File: config.mk
export PLATFORM = ihp-sg13g2
export DESIGN_NAME = updown_step_counter_flat
export DESIGN_NICKNAME = d
export VERILOG_FILES = /design/src/rtl/counter_pkg.sv /design/src/rtl/updown_step_counter_if.sv /design/src/rtl/counter_next_value.sv /design/src/rtl/updown_step_counter.sv /design/src/flat_wrapper.sv
export SDC_FILE = /design/constraint.sdc
export NUM_CORES = 1
export LEC_CHECK = 0
export BUFFER_PORTS_ARGS = -buffer_cell sg13g2_buf_4
export CORE_AREA = 18 18 81 84
export CTS_CLUSTER_DIAMETER = 30
export DETAILED_ROUTE_END_ITERATION = 7
export DIE_AREA = 0 0 99 102
export GPL_TIMING_DRIVEN = 0
export PLACE_DENSITY_LB_ADDON = 0.25
export SLEW_MARGIN = 20
export SYNTH_ARGS = -nofsm -noshare
export SYNTH_HDL_FRONTEND = slang
export SYNTH_HIERARCHICAL = 1
export SYNTH_SLANG_ARGS = --single-unit
File: constraint.sdc
create_clock -name clock -period 3.51 [get_ports clock]
set_input_delay 0.351 -clock clock [delete_from_list [all_inputs] [get_ports clock]]
set_output_delay 0.351 -clock clock [all_outputs]
set_load 0.02 [all_outputs]
File: src/rtl/counter_pkg.sv
// rtl/counter_pkg.sv - shared types and helpers for the up/down step counter family
package counter_pkg;

    typedef enum logic {COUNT_WRAP, COUNT_SATURATE} counter_mode_e;
    typedef enum logic {DIR_UP, DIR_DOWN} count_dir_e;

    // Limits a requested value to the counter's terminal value.
    function automatic int unsigned clamp_to_max(input int unsigned value,
                                                 input int unsigned max_value);
        return (value > max_value) ? max_value : value;
    endfunction

endpackage

File: src/rtl/updown_step_counter_if.sv
// rtl/updown_step_counter_if.sv - control/status bundle of the up/down step counter
//
// Ports (master drives controls, slave returns status):
//   clear, load, load_value, increment, decrement, step : controls
//   count, is_zero, is_max, overflow, underflow          : status
interface updown_step_counter_if #(
    parameter int WIDTH      = 6,
    parameter int STEP_WIDTH = 1
);
    logic                  clear;
    logic                  load;
    logic [WIDTH-1:0]      load_value;
    logic                  increment;
    logic                  decrement;
    logic [STEP_WIDTH-1:0] step;
    logic [WIDTH-1:0]      count;
    logic                  is_zero;
    logic                  is_max;
    logic                  overflow;
    logic                  underflow;

    modport master (
        output clear, load, load_value, increment, decrement, step,
        input  count, is_zero, is_max, overflow, underflow
    );

    modport slave (
        input  clear, load, load_value, increment, decrement, step,
        output count, is_zero, is_max, overflow, underflow
    );
endinterface

File: src/rtl/counter_next_value.sv
// rtl/counter_next_value.sv - combinational next-count and overflow/underflow strobes
//
// Ports:
//   i_count     : current count
//   i_step      : unsigned step magnitude
//   i_direction : DIR_UP or DIR_DOWN
//   o_next      : count after applying the step
//   o_overflow  : up-step crossed MAX_COUNT
//   o_underflow : down-step crossed 0
module counter_next_value
    import counter_pkg::*;
#(
    parameter int            WIDTH      = 6,
    parameter int            STEP_WIDTH = 1,
    parameter int            MAX_COUNT  = (1 << WIDTH) - 1,
    parameter counter_mode_e MODE       = COUNT_WRAP
) (
    input  logic [WIDTH-1:0]      i_count,
    input  logic [STEP_WIDTH-1:0] i_step,
    input  count_dir_e            i_direction,
    output logic [WIDTH-1:0]      o_next,
    output logic                  o_overflow,
    output logic                  o_underflow
);
    // One extra bit so the sum and the wrapped difference never lose a carry.
    localparam logic [WIDTH:0] MAX_EXT = (WIDTH+1)'(MAX_COUNT);
    localparam logic [WIDTH:0] MOD_EXT = (WIDTH+1)'(MAX_COUNT + 1);

    logic [WIDTH:0] w_count_ext;
    logic [WIDTH:0] w_step_ext;
    logic [WIDTH:0] w_sum;

    assign w_count_ext = {1'b0, i_count};
    assign w_step_ext  = (WIDTH+1)'(i_step);
    assign w_sum       = w_count_ext + w_step_ext;

    always_comb begin
        o_next      = i_count;
        o_overflow  = 1'b0;
        o_underflow = 1'b0;
        if (i_direction == DIR_UP) begin
            if (w_sum > MAX_EXT) begin
                o_overflow = 1'b1;
                o_next     = (MODE == COUNT_WRAP) ? WIDTH'(w_sum - MOD_EXT)
                                                  : WIDTH'(MAX_EXT);
            end else begin
                o_next = WIDTH'(w_sum);
            end
        end else begin
            if (w_step_ext > w_count_ext) begin
                o_underflow = 1'b1;
                // Add the modulus before subtracting so the result stays non-negative.
                o_next      = (MODE == COUNT_WRAP) ? WIDTH'(w_count_ext + MOD_EXT - w_step_ext)
                                                   : '0;
            end else begin
                o_next = WIDTH'(w_count_ext - w_step_ext);
            end
        end
    end
endmodule

File: src/rtl/updown_step_counter.sv
// rtl/updown_step_counter.sv - up/down counter with modulus, step, wrap/saturate and pulses
//
// Ports:
//   clock : core clock, rising edge
//   reset : asynchronous reset, active-high
//   bus   : updown_step_counter_if.slave (controls in, count/decodes/pulses out)
module updown_step_counter
    import counter_pkg::*;
#(
    parameter int            WIDTH      = 6,
    parameter int            MAX_COUNT  = (1 << WIDTH) - 1,
    parameter int            STEP_WIDTH = 1,
    parameter counter_mode_e MODE       = COUNT_WRAP
) (
    input logic                  clock,
    input logic                  reset,
    updown_step_counter_if.slave bus
);
    if (WIDTH < 1 || WIDTH > 30) begin : g_bad_width
        $fatal(1, "updown_step_counter: WIDTH must be 1..30");
    end
    if (MAX_COUNT < 1 || MAX_COUNT > (1 << WIDTH) - 1) begin : g_bad_max
        $fatal(1, "updown_step_counter: MAX_COUNT must be 1..2**WIDTH-1");
    end
    if (STEP_WIDTH < 1 || ((1 << STEP_WIDTH) - 1) > MAX_COUNT + 1) begin : g_bad_step
        $fatal(1, "updown_step_counter: largest step exceeds the modulus");
    end

    logic [WIDTH-1:0] r_count;
    logic             r_overflow;
    logic             r_underflow;

    logic [WIDTH-1:0] w_next;
    logic             w_ovf;
    logic             w_unf;
    logic             w_step_req;
    count_dir_e       w_dir;

    // Conflicting requests or a zero step leave the count alone.
    assign w_step_req = (bus.increment ^ bus.decrement) && (bus.step != '0);
    assign w_dir      = bus.decrement ? DIR_DOWN : DIR_UP;

    counter_next_value #(
        .WIDTH      (WIDTH),
        .STEP_WIDTH (STEP_WIDTH),
        .MAX_COUNT  (MAX_COUNT),
        .MODE       (MODE)
    ) u_next (
        .i_count     (r_count),
        .i_step      (bus.step),
        .i_direction (w_dir),
        .o_next      (w_next),
        .o_overflow  (w_ovf),
        .o_underflow (w_unf)
    );

    always_ff @(posedge clock or posedge reset) begin
        if (reset) begin
            r_count     <= '0;
            r_overflow  <= 1'b0;
            r_underflow <= 1'b0;
        end else begin
            r_overflow  <= 1'b0;
            r_underflow <= 1'b0;
            if (bus.clear) begin
                r_count <= '0;
            end else if (bus.load) begin
                r_count <= WIDTH'(clamp_to_max(32'(bus.load_value), MAX_COUNT));
            end else if (w_step_req) begin
                r_count     <= w_next;
                r_overflow  <= w_ovf;
                r_underflow <= w_unf;
            end
        end
    end

    assign bus.count     = r_count;
    assign bus.is_zero   = (r_count == '0);
    assign bus.is_max    = (r_count == WIDTH'(MAX_COUNT));
    assign bus.overflow  = r_overflow;
    assign bus.underflow = r_underflow;
endmodule

File: src/flat_wrapper.sv
// flat-port wrapper written by rule: the top's interface ports become plain ports
module updown_step_counter_flat import counter_pkg::*;
#(
    parameter int            WIDTH      = 6,
    parameter int            MAX_COUNT  = (1 << WIDTH) - 1,
    parameter int            STEP_WIDTH = 1,
    parameter counter_mode_e MODE       = COUNT_WRAP
)
  (clock, reset, bus_clear, bus_load, bus_load_value, bus_increment, bus_decrement, bus_step, bus_count, bus_is_zero, bus_is_max, bus_overflow, bus_underflow);
  updown_step_counter_if #(.WIDTH(WIDTH), .STEP_WIDTH(STEP_WIDTH)) bus_i ();
  input logic clock;
  input logic reset;
  input wire logic [$bits(bus_i.clear)-1:0] bus_clear;
  input wire logic [$bits(bus_i.load)-1:0] bus_load;
  input wire logic [$bits(bus_i.load_value)-1:0] bus_load_value;
  input wire logic [$bits(bus_i.increment)-1:0] bus_increment;
  input wire logic [$bits(bus_i.decrement)-1:0] bus_decrement;
  input wire logic [$bits(bus_i.step)-1:0] bus_step;
  output wire logic [$bits(bus_i.count)-1:0] bus_count;
  output wire logic [$bits(bus_i.is_zero)-1:0] bus_is_zero;
  output wire logic [$bits(bus_i.is_max)-1:0] bus_is_max;
  output wire logic [$bits(bus_i.overflow)-1:0] bus_overflow;
  output wire logic [$bits(bus_i.underflow)-1:0] bus_underflow;
  assign bus_i.clear = bus_clear;
  assign bus_i.load = bus_load;
  assign bus_i.load_value = bus_load_value;
  assign bus_i.increment = bus_increment;
  assign bus_i.decrement = bus_decrement;
  assign bus_i.step = bus_step;
  assign bus_count = bus_i.count;
  assign bus_is_zero = bus_i.is_zero;
  assign bus_is_max = bus_i.is_max;
  assign bus_overflow = bus_i.overflow;
  assign bus_underflow = bus_i.underflow;
  updown_step_counter #(.WIDTH(WIDTH), .MAX_COUNT(MAX_COUNT), .STEP_WIDTH(STEP_WIDTH), .MODE(MODE)) u_core (.clock(clock), .reset(reset), .bus(bus_i));
endmodule
Word-level counts from Yosys, hierarchy flattened
Index checks and enable logic that the tools add are counted.

Add/subtract/negate cells: 5. $mul: 0. Div/mod/pow operators: 0. Magnitude comparators: 2. Equal/unequal tests: 1. Shift-type cells: 0. Mux-type cells: 17. Bitwise logic cells: 1. Reductions and logical operators: 3.

Operators by type and width (number): 6-bit 2-to-1 mux (6); 6-bit by 1-bit subtractor with 6-bit output (2); 1-bit 2-to-1 mux (11); 6-bit by 1-bit adder with 7-bit output (1); 7-bit by 6-bit greater-than comparator with 1-bit output, second input constant (1); 6-bit by 1-bit adder with 6-bit output, second input constant (1); 6-bit == test, second input constant (1); 1-bit by 6-bit greater-than comparator with 1-bit output (1); 6-bit zero test (1); 6-bit by 1-bit subtractor with 6-bit output, second input constant (1); 3-bit nonzero test (1); 1-bit logical AND (1); 1-bit bitwise XOR (1).

Flip-flop bits (word level): 8. Bits in latches: 0. Bits in writable memories: 0. Bits in read-only memories: 0. Input bits: 13. Output and inout port bits: 10. Word-level logic and storage cells: 32. Memories: 0.

Logic depth before layout (Yosys ltp)
Gate-level depths: netlist of run 1.

Depth after elaboration: 7. Depth in mapped cells: 7.

Cells and area by module
Netlist of run 1, hierarchy kept.

Modules (own cells, without submodules): updown_step_counter (times used 1, cells each 53, area each 811.0 um^2); counter_next_value (times used 1, cells each 26, area each 304.8 um^2).

Worst setup path after synthesis of run 1
No wires, ideal clock.

Kind: register to register. Start: reg u_core.r_count[0], in the netlist u_core/bus.count[0]. End: reg u_core.r_count[5], in the netlist u_core/bus.count[5]. Library setup time: 0.139 ns. Arrival: 1.104 ns. Slack: 2.268 ns. Stages on the path, launching flop included: 8. Buffers on the path: 0. Period minus slack after synthesis: 1.242 ns. Cell sequence: dfrbpq_1 nand2_1 nor4_2 mux2_1 xor2_1 and2_1 a21oi_1 a221oi_1.

Cells in the longest elaborated chain, start to end: 7. Elaborated cells between the ends (all ways): 13. Those cells by class: 5 x add/sub; 2 x order compare; 6 x mux.

Ends and longest elaborated chain: start: declaration (line updown_step_counter.sv:29) `logic [WIDTH-1:0] r_count;`; start signal: assignment (line updown_step_counter.sv:68) `r_count <= WIDTH'(clamp_to_max(32'(bus.load_value), MAX_COUNT));`; start signal: assignment (line updown_step_counter.sv:70) `r_count <= w_next;`; 6-bit by 1-bit adder with 7-bit output / 6-bit by 1-bit adder with 6-bit output (equally long branches) (line counter_next_value.sv:35, counter_next_value.sv:53); 6-bit by 1-bit subtractor with 6-bit output (tied with other cells) (line counter_next_value.sv:44) `o_next = (MODE == COUNT_WRAP) ? WIDTH'(w_sum - MOD_EXT)`; 6-bit 2-to-1 mux (on tied branches) (line counter_next_value.sv:42, counter_next_value.sv:50); 6-bit 2-to-1 mux (*) (line counter_next_value.sv:41) `if (i_direction == DIR_UP) begin`; named net u_core.w_next[5] (line updown_step_counter.sv:33) `logic [WIDTH-1:0] w_next;`; 6-bit 2-to-1 mux (*) (line updown_step_counter.sv:69) `end else if (w_step_req) begin`; 6-bit 2-to-1 mux (*) (line updown_step_counter.sv:67) `end else if (bus.load) begin`; 6-bit 2-to-1 mux (*) (line updown_step_counter.sv:65) `if (bus.clear) begin`.

The timed path passes the listed nets; every way through them passes the cells marked *. The select of a mux whose other input is x is not followed. A chain may end at the register's enable or synchronous reset.

Final worst setup path of run 1
Same ends and word-level chain as after synthesis.

==> results of run 1 <==
cell families (layout without fill, tap and decap cells):
group | Yosys count | after routing | share of synthesized area
mux | 1 | 1 | 0.01626
flops | 8 | 8 | 0.3512
buf+inv | 13 | 42 | 0.06504
xor+xnor | 9 | 9 | 0.1171
simple gates | 28 | 28 | 0.2585
compound gates | 20 | 20 | 0.1919
layout make-up:
type	count	share of cell area
buffer	1	0.004866
clock buffer	3	0.01825
inverter	12	0.04380
multi-input combinational	58	0.4367
sequential	8	0.2628
timing repair buffer	26	0.2336
cell usage after synthesis:
cell and number:
nand2b_1 1, nand4_1 1, mux2_1 1, a21oi_1 6, nor4_2 2, a221oi_1 6, dfrbpq_1 8, buf_1 1
nand2b_2 1, xnor2_1 5, nor4_1 2, nor2_1 2, or4_1 1, nor3_1 4, nand2_1 6, o21ai_1 8
xor2_1 4, inv_1 12, and3_1 1, nand3b_1 1, and2_1 6
per-stage QoR:
step | std cells | utilization
2_1_floorplan | 79 | -
3_3_place_gp | 101 | 0.3579
3_5_place_dp | 105 | 0.3652
4_1_cts | 108 | 0.3719
5_1_grt | 108 | 0.3719
6_report | 108 | 0.3719
flip-flops by register name (all words and copies together), names as in the netlist:
| name | count |
|---|---|
| u_core/bus.count | 6 |
| u_core/bus.overflow | 1 |
| u_core/bus.underflow | 1 |
critical path, cell delays in order, from the launching register on:
cell      delay [ps]
dfrbpq_1         240
buf_1            200
nand2_1          120
nor4_2           180
mux2_1           140
xor2_1           110
and2_1           110
a21oi_1           60
a221oi_1         150
power by group:
part | switching (W) | internal, W
combinational | 0.0000249 | 0.0000258
sequential | 0.00000678 | 0.000129
clock | 0.0000171 | 0.0000168
total | 0.0000488 | 0.000171
per-layer routing:
layer | track usage | share of wire | vias up
Metal5 | 0 | 0 | -
Metal3 | 0.06540 | 0.48 | 6
Metal4 | 0 | 0.0092 | 0
Metal2 | 0.08698 | 0.51 | 296
Metal1 | - | - | 342
path summary, 6_finish.rpt:
kind	startpoint	end	slack [ps]	cells after the start
worst min register to register	u_core/bus.count[0]$_DFFE_PP0P_	u_core/bus.count[0]$_DFFE_PP0P_	370	2
min in group asynchronous	reset	u_core/bus.count[3]$_DFFE_PP0P_	570	2
worst min-delay path	bus_clear	u_core/bus.count[0]$_DFFE_PP0P_	370	2
worst max-delay path	u_core/bus.count[0]$_DFFE_PP0P_	u_core/bus.count[5]$_DFFE_PP0P_	2060	8
worst max register to register	u_core/bus.count[0]$_DFFE_PP0P_	u_core/bus.count[5]$_DFFE_PP0P_	2060	8
max in group asynchronous	reset	u_core/bus.count[5]$_DFFE_PP0P_	2920	2
==> metrics.md, run 1 <==
| Metric | Value |
|---|---|
| Status | `complete, no violations` |
| Max_cap viols | `0` |
| Clock root buffer | `buf_2` |
| PwrDens | `147.8 mW/mm²` |
| Peak supply drop | `around 1000 µV` |
| Fmax | `slightly below 700 MHz` |
| Die ar. | `0.01010 mm²` |
| # DRC | `0` |
| Commonest cells after routing, fill and taps aside | `buf_4, inv_1, o21ai_1, dfrbpq_1` |
| Setup TNS | `0 ps` |
| Total GRT Usage | `0.03765` |
| WL Metal2 | `1.323 mm` |
| Most common cell after layout, fill and taps aside | `buf_4` |
| CTS tree | `built` |
| Total number of vias | `between 600 and 700` |
| Share of layout cells above drive strength 1 | `0.2593` |
| Setup violations, final | `0` |
| Placed inst area | `between 0.001 and 0.0015 mm²` |
| Maximum clock path buffer count | `2` |
| Slew Limit Fails | `0` |
| Worst-skew pair later-pin latency | `150 ps` |
| Area of the multi-input gates | `651.4 µm²` |
| Post-DP HPWL | `around 2 mm` |
| Fillers | `279` |
| Worst Path Max Fanout | `8` |
| Port Buffers | `22` |
| Clk sink count | `8` |
| Post-route ant nets | `0` |
| WP data arrival | `1450 ps` |
| Min cycle time layout | `around 1400 ps` |
| Ports | `23` |
| # rows | `17` |
| Syn avg cell area | `14.12 µm²` |
| #FFs+latches synth | `8` |
| RSZ-0062 raised after global routing | `no` |
| Die height | `102 µm` |
| Worst Skew | `1.123 ps` |
| Top cells by area, synth | `dfrbpq_1, a221oi_1, o21ai_1` |
| Worst Setup End Kind | `flip-flop` |
| Critical Path Start Type | `flip-flop` |
| Yosys top cell by area | `dfrbpq_1` |
| Final period util | `0.4129` |
| Wire per inst | `24.03 µm` |
| Tot Pwr | `roughly 0.00022 W` |
| Top-area cell type share of the netlist area | `0.3512` |
| Starting DRT DRC Count | `70` |
| Sequential cell area | `391.9 µm²` |
| CTS hold repair buffers | `0` |
| Worst slew pin tran | `between 200 and 300 ps` |
| Setup Crit Path Kind | `flip-flop to flip-flop` |
| Vias/cell | `5.963` |
| Worst EP required | `about 3500 ps` |
| Leak Pwr | `162.0 nW` |
| Largest net degree at the start of global routing | `9` |
| First-pass GRT wire length | `roughly 4 mm` |
| Min Hold Slack | `366.6 ps` |
| Area Overhead vs Synth | `33.66%` |
| Syn nets | `92` |
| Design area | `0.001491 mm²` |
| DP Worst Slack | `1973 ps` |
| Routed length on Metal4 | `24 µm` |
| Vias in the first global route | `about 650` |
| Synth warn | `5` |
| Drt total wl | `2.595 mm` |
| Initial core utilization | `0.2783` |
| Die width | `99 µm` |
| Cells after synthesis | `slightly below 80` |
| Nets@finish | `123` |
| # H-tree levels | `1` |
| Tap Count | `0` |
| Post-cts sizing count | `0` |
| Pre-Repair DR Iteration Count | `3` |
| Postcts setup bufs | `0` |
| Core Region | `0.004010 mm²` |
| Setup ws final | `2061 ps` |
| Syn Std Cell Area | `0.001116 mm²` |
| Hold Path Class | `input port to flip-flop` |
| Metal3 wire len | `1.247 mm` |
| Final Wtd Congestion | `0.5310` |
| Initial antenna violation count | `0` |
| Diode count | `0` |
| Max-fanout violation count | `0` |
| Reg clk slew, reported paths | `40 ps` |
| Distinct cells, synth | `21` |
| Worst relative slew slack | `0.8835` |
| Final hold violations | `0` |
| Sequential element share of the synthesized area | `0.3512` |
| Total grt overflow | `0` |
| Total CTS buffers | `3` |
Note: power is estimated with default switching activity, not from simulation.
==> run 2: changes to the inputs <==
==> constraint.sdc (replaced) <==
create_clock -name clock -period 1.4 [get_ports clock]
set_input_delay 0.14 -clock clock [delete_from_list [all_inputs] [get_ports clock]]
set_output_delay 0.14 -clock clock [all_outputs]
set_load 0.02 [all_outputs]
==> metrics.md, run 2 (same netlist as run 1, synthesis figures left out) <==
| Metric | Value |
|---|---|
| Status | `complete, no violations` |
| Max_cap viols | `0 (unchanged)` |
| Hold endpoint | `u_core/bus.count[0]$_DFFE_PP0P_` |
| Starting DRT DRC Count | `42 (-40%)` |
| Post-route ant nets | `0 (unchanged)` |
| R2r endpoint | `u_core/bus.count[5]$_DFFE_PP0P_` |
| Vias/cell | `6.046 (+1.4%)` |
| Critical Path Start Type | `flip-flop` |
| Ports | `23 (unchanged)` |
| Reg2reg setup slack | `110 ps (-1950 ps)` |
| Worst Skew | `0.2701 ps (-0.8531 ps)` |
| Final core utilization | `0.3769 (+0.004977)` |
| Max incr delay on CP | `220 ps (-20 ps)` |
| Post-DP HPWL | `2.056 mm (unchanged)` |
| Max FFs per register | `6 (unchanged)` |
| Sequential cell area | `397.4 µm² (+1.4%)` |
| Maximum clock path buffer count | `2 (unchanged)` |
| Initial core utilization | `0.2783 (unchanged)` |
| Slowest CP cell | `dfrbpq_2` |
| Min cycle time layout | `1287 ps (-162.2 ps)` |
| Worst EP required | `1410 ps (-2110 ps)` |
| Fmax | `777.0 MHz (+13%)` |
| Clock root buffer | `buf_2` |
| Die ar. | `0.01010 mm² (unchanged)` |
| Total CTS buffers | `3 (unchanged)` |
| Tap Count | `0 (unchanged)` |
| Hold Startpoint | `bus_clear` |
| Nets@finish | `124 (+0.81%)` |
| Reg clk slew, reported paths | `40 ps (about the same)` |
| Slew Limit Fails | `0 (unchanged)` |
| Worst relative slew slack | `0.8816 (-0.001861)` |
| Design area | `0.001511 mm² (+1.3%)` |
| RR Startpoint | `u_core/bus.count[0]$_DFFE_PP0P_` |
| # rows | `17 (unchanged)` |
| Critical-path cell list | `buf_4, nand2_1, nor4_2, mux2_1, xor2_1, and2_1, a21oi_1, a221oi_1` |
| Diode count | `0 (unchanged)` |
| Leak Pwr | `161.4 nW (-0.38%)` |
| Worst reg-to-reg path cell count | `8 (unchanged)` |
| Worst Path Max Fanout | `8 (unchanged)` |
| Die height | `102 µm (unchanged)` |
| Final period util | `0.9193 (+0.5064)` |
| Fin cells | `109 (+0.93%)` |
| Worst-skew pair later-pin latency | `140 ps (about the same)` |
| Pre-Repair DR Iteration Count | `4 (+1)` |
| Port Buffers | `22 (unchanged)` |
| WHS Path Cells | `2 (unchanged)` |
| Hold Path Class | `input port to flip-flop` |
| Final Wtd Congestion | `0.5310 (unchanged)` |
| Largest net degree at the start of global routing | `9 (unchanged)` |
| Area of the multi-input gates | `651.4 µm² (unchanged)` |
| Total GRT Usage | `0.03776 (+0.0001043)` |
| Drt total wl | `2.604 mm (+0.35%)` |
| Worst slew pin tran | `296.9 ps (+4.667 ps)` |
| Clk sink count | `8 (unchanged)` |
| Peak supply drop | `2514 µV (+140%)` |
| Area Overhead vs Synth | `35.45%` |
| CTS tree | `built` |
| PwrDens | `368.0 mW/mm² (+150%)` |
| Placed cell count | `105 (unchanged)` |
| Final hold violations | `0 (unchanged)` |
| Die width | `99 µm (unchanged)` |
| Initial antenna violation count | `0 (unchanged)` |
| Total grt overflow | `0 (unchanged)` |
| Max-fanout violation count | `0 (unchanged)` |
| Fillers | `277 (-0.72%)` |
| First-pass GRT wire length | `4.082 mm (+0.17%)` |
| Commonest cells after routing, fill and taps aside | `buf_4, inv_1, o21ai_1` |
| Most common cell after layout, fill and taps aside | `buf_4` |
| Setup violations, final | `0 (unchanged)` |
| # DRC | `0 (unchanged)` |
| Placed inst area | `0.001464 mm² (unchanged)` |
| # H-tree levels | `1 (unchanged)` |
| Tot Pwr | `0.0005562 W (+150%)` |
| Core Region | `0.004010 mm² (unchanged)` |
| Setup Crit Path Kind | `flip-flop to flip-flop` |
| Vias in the first global route | `652 (+0.15%)` |
| Total number of vias | `659 (+2.3%)` |
| WP data arrival | `1290 ps (-160 ps)` |
| Share of layout cells above drive strength 1 | `0.2936 (+0.03432)` |
| RSZ-0062 raised after global routing | `no` |
| Setup TNS | `0 ps (unchanged)` |
| Worst Setup End Kind | `flip-flop` |
| Wire per inst | `23.89 µm (-0.57%)` |
-- run 2: cell count changes in the layout (fill, tap and decap cells not counted), sizes merged --
cell,change
buf,+1
-- run 2: cell type report --
cell class,instances,area share
Multi-Input combinational cell,58,0.4310
Sequential cell,8,0.2629
Timing Repair Buffer,27,0.2401
Inverter,12,0.04322
Clock buffer,3,0.01801
Buffer,1,0.004802
-- run 2: critical path, delay by kind of cell (launching register included) --
kind	cells	cell delay [ps]
AOI/OAI and AO/OA	2	200
xor gates and xnor gates	1	110
buffers and inverters	1	130
DFF	1	220
muxes	1	150
and+or+nand+nor	3	350
-- run 2: timing repair --
action / CTS / global route
setup endpoints to repair: 1 / 2
gates resized for setup: 2 / 3
hold buffers: 0 / 0
setup buffers: 0 / 1
pin swaps: 0 / 2
-- run 2: how the worst max path moves through the flow --
stage / startpoint / endpoint / slack, ps / depth (start not counted)
floorplan: u_core/bus.count[0]$_DFFE_PP0P_ / u_core/bus.count[5]$_DFFE_PP0P_ / 160 / 7
global placement: u_core/bus.count[0]$_DFFE_PP0P_ / u_core/bus.count[5]$_DFFE_PP0P_ / 70 / 7
detailed placement: u_core/bus.count[0]$_DFFE_PP0P_ / u_core/bus.count[5]$_DFFE_PP0P_ / -40 / 8
CTS: u_core/bus.count[0]$_DFFE_PP0P_ / u_core/bus.count[5]$_DFFE_PP0P_ / 10 / 8
global route: u_core/bus.count[0]$_DFFE_PP0P_ / u_core/bus.count[5]$_DFFE_PP0P_ / 7 / 8
finish: u_core/bus.count[0]$_DFFE_PP0P_ / u_core/bus.count[5]$_DFFE_PP0P_ / 110 / 8
-- run 2: where the power goes --
part	internal, W	total [W]	switching, W
combinational	0.0000663	0.000129	0.0000629
clock	0.0000422	0.0000848	0.0000425
sequential	0.000325	0.000342	0.0000171
total	0.000434	0.000556	0.000122
-- run 2: per-stage QoR --
| step | hold slack, ps | setup slack (ps) |
|---|---|---|
| 5_1_grt | 149.4 | 7.028 |
| 6_report | 156.0 | 112.9 |
| 4_1_cts | 150.0 | 10.44 |
| 3_5_place_dp | 309.1 | -41.38 |
| 3_3_place_gp | 306.9 | 72.34 |
| 2_1_floorplan | 195.8 | 157.8 |
-- run 2: routing by layer --
layer / share of wire / GRT usage / vias to the layer above / routed length, µm
Metal1: - / - / 344 / -
Metal2: 0.50 / 0.08745 / 305 / 1305
Metal4: 0.014 / 0 / 0 / 36
Metal3: 0.48 / 0.06540 / 10 / 1261
Metal5: 0 / 0 / - / 0
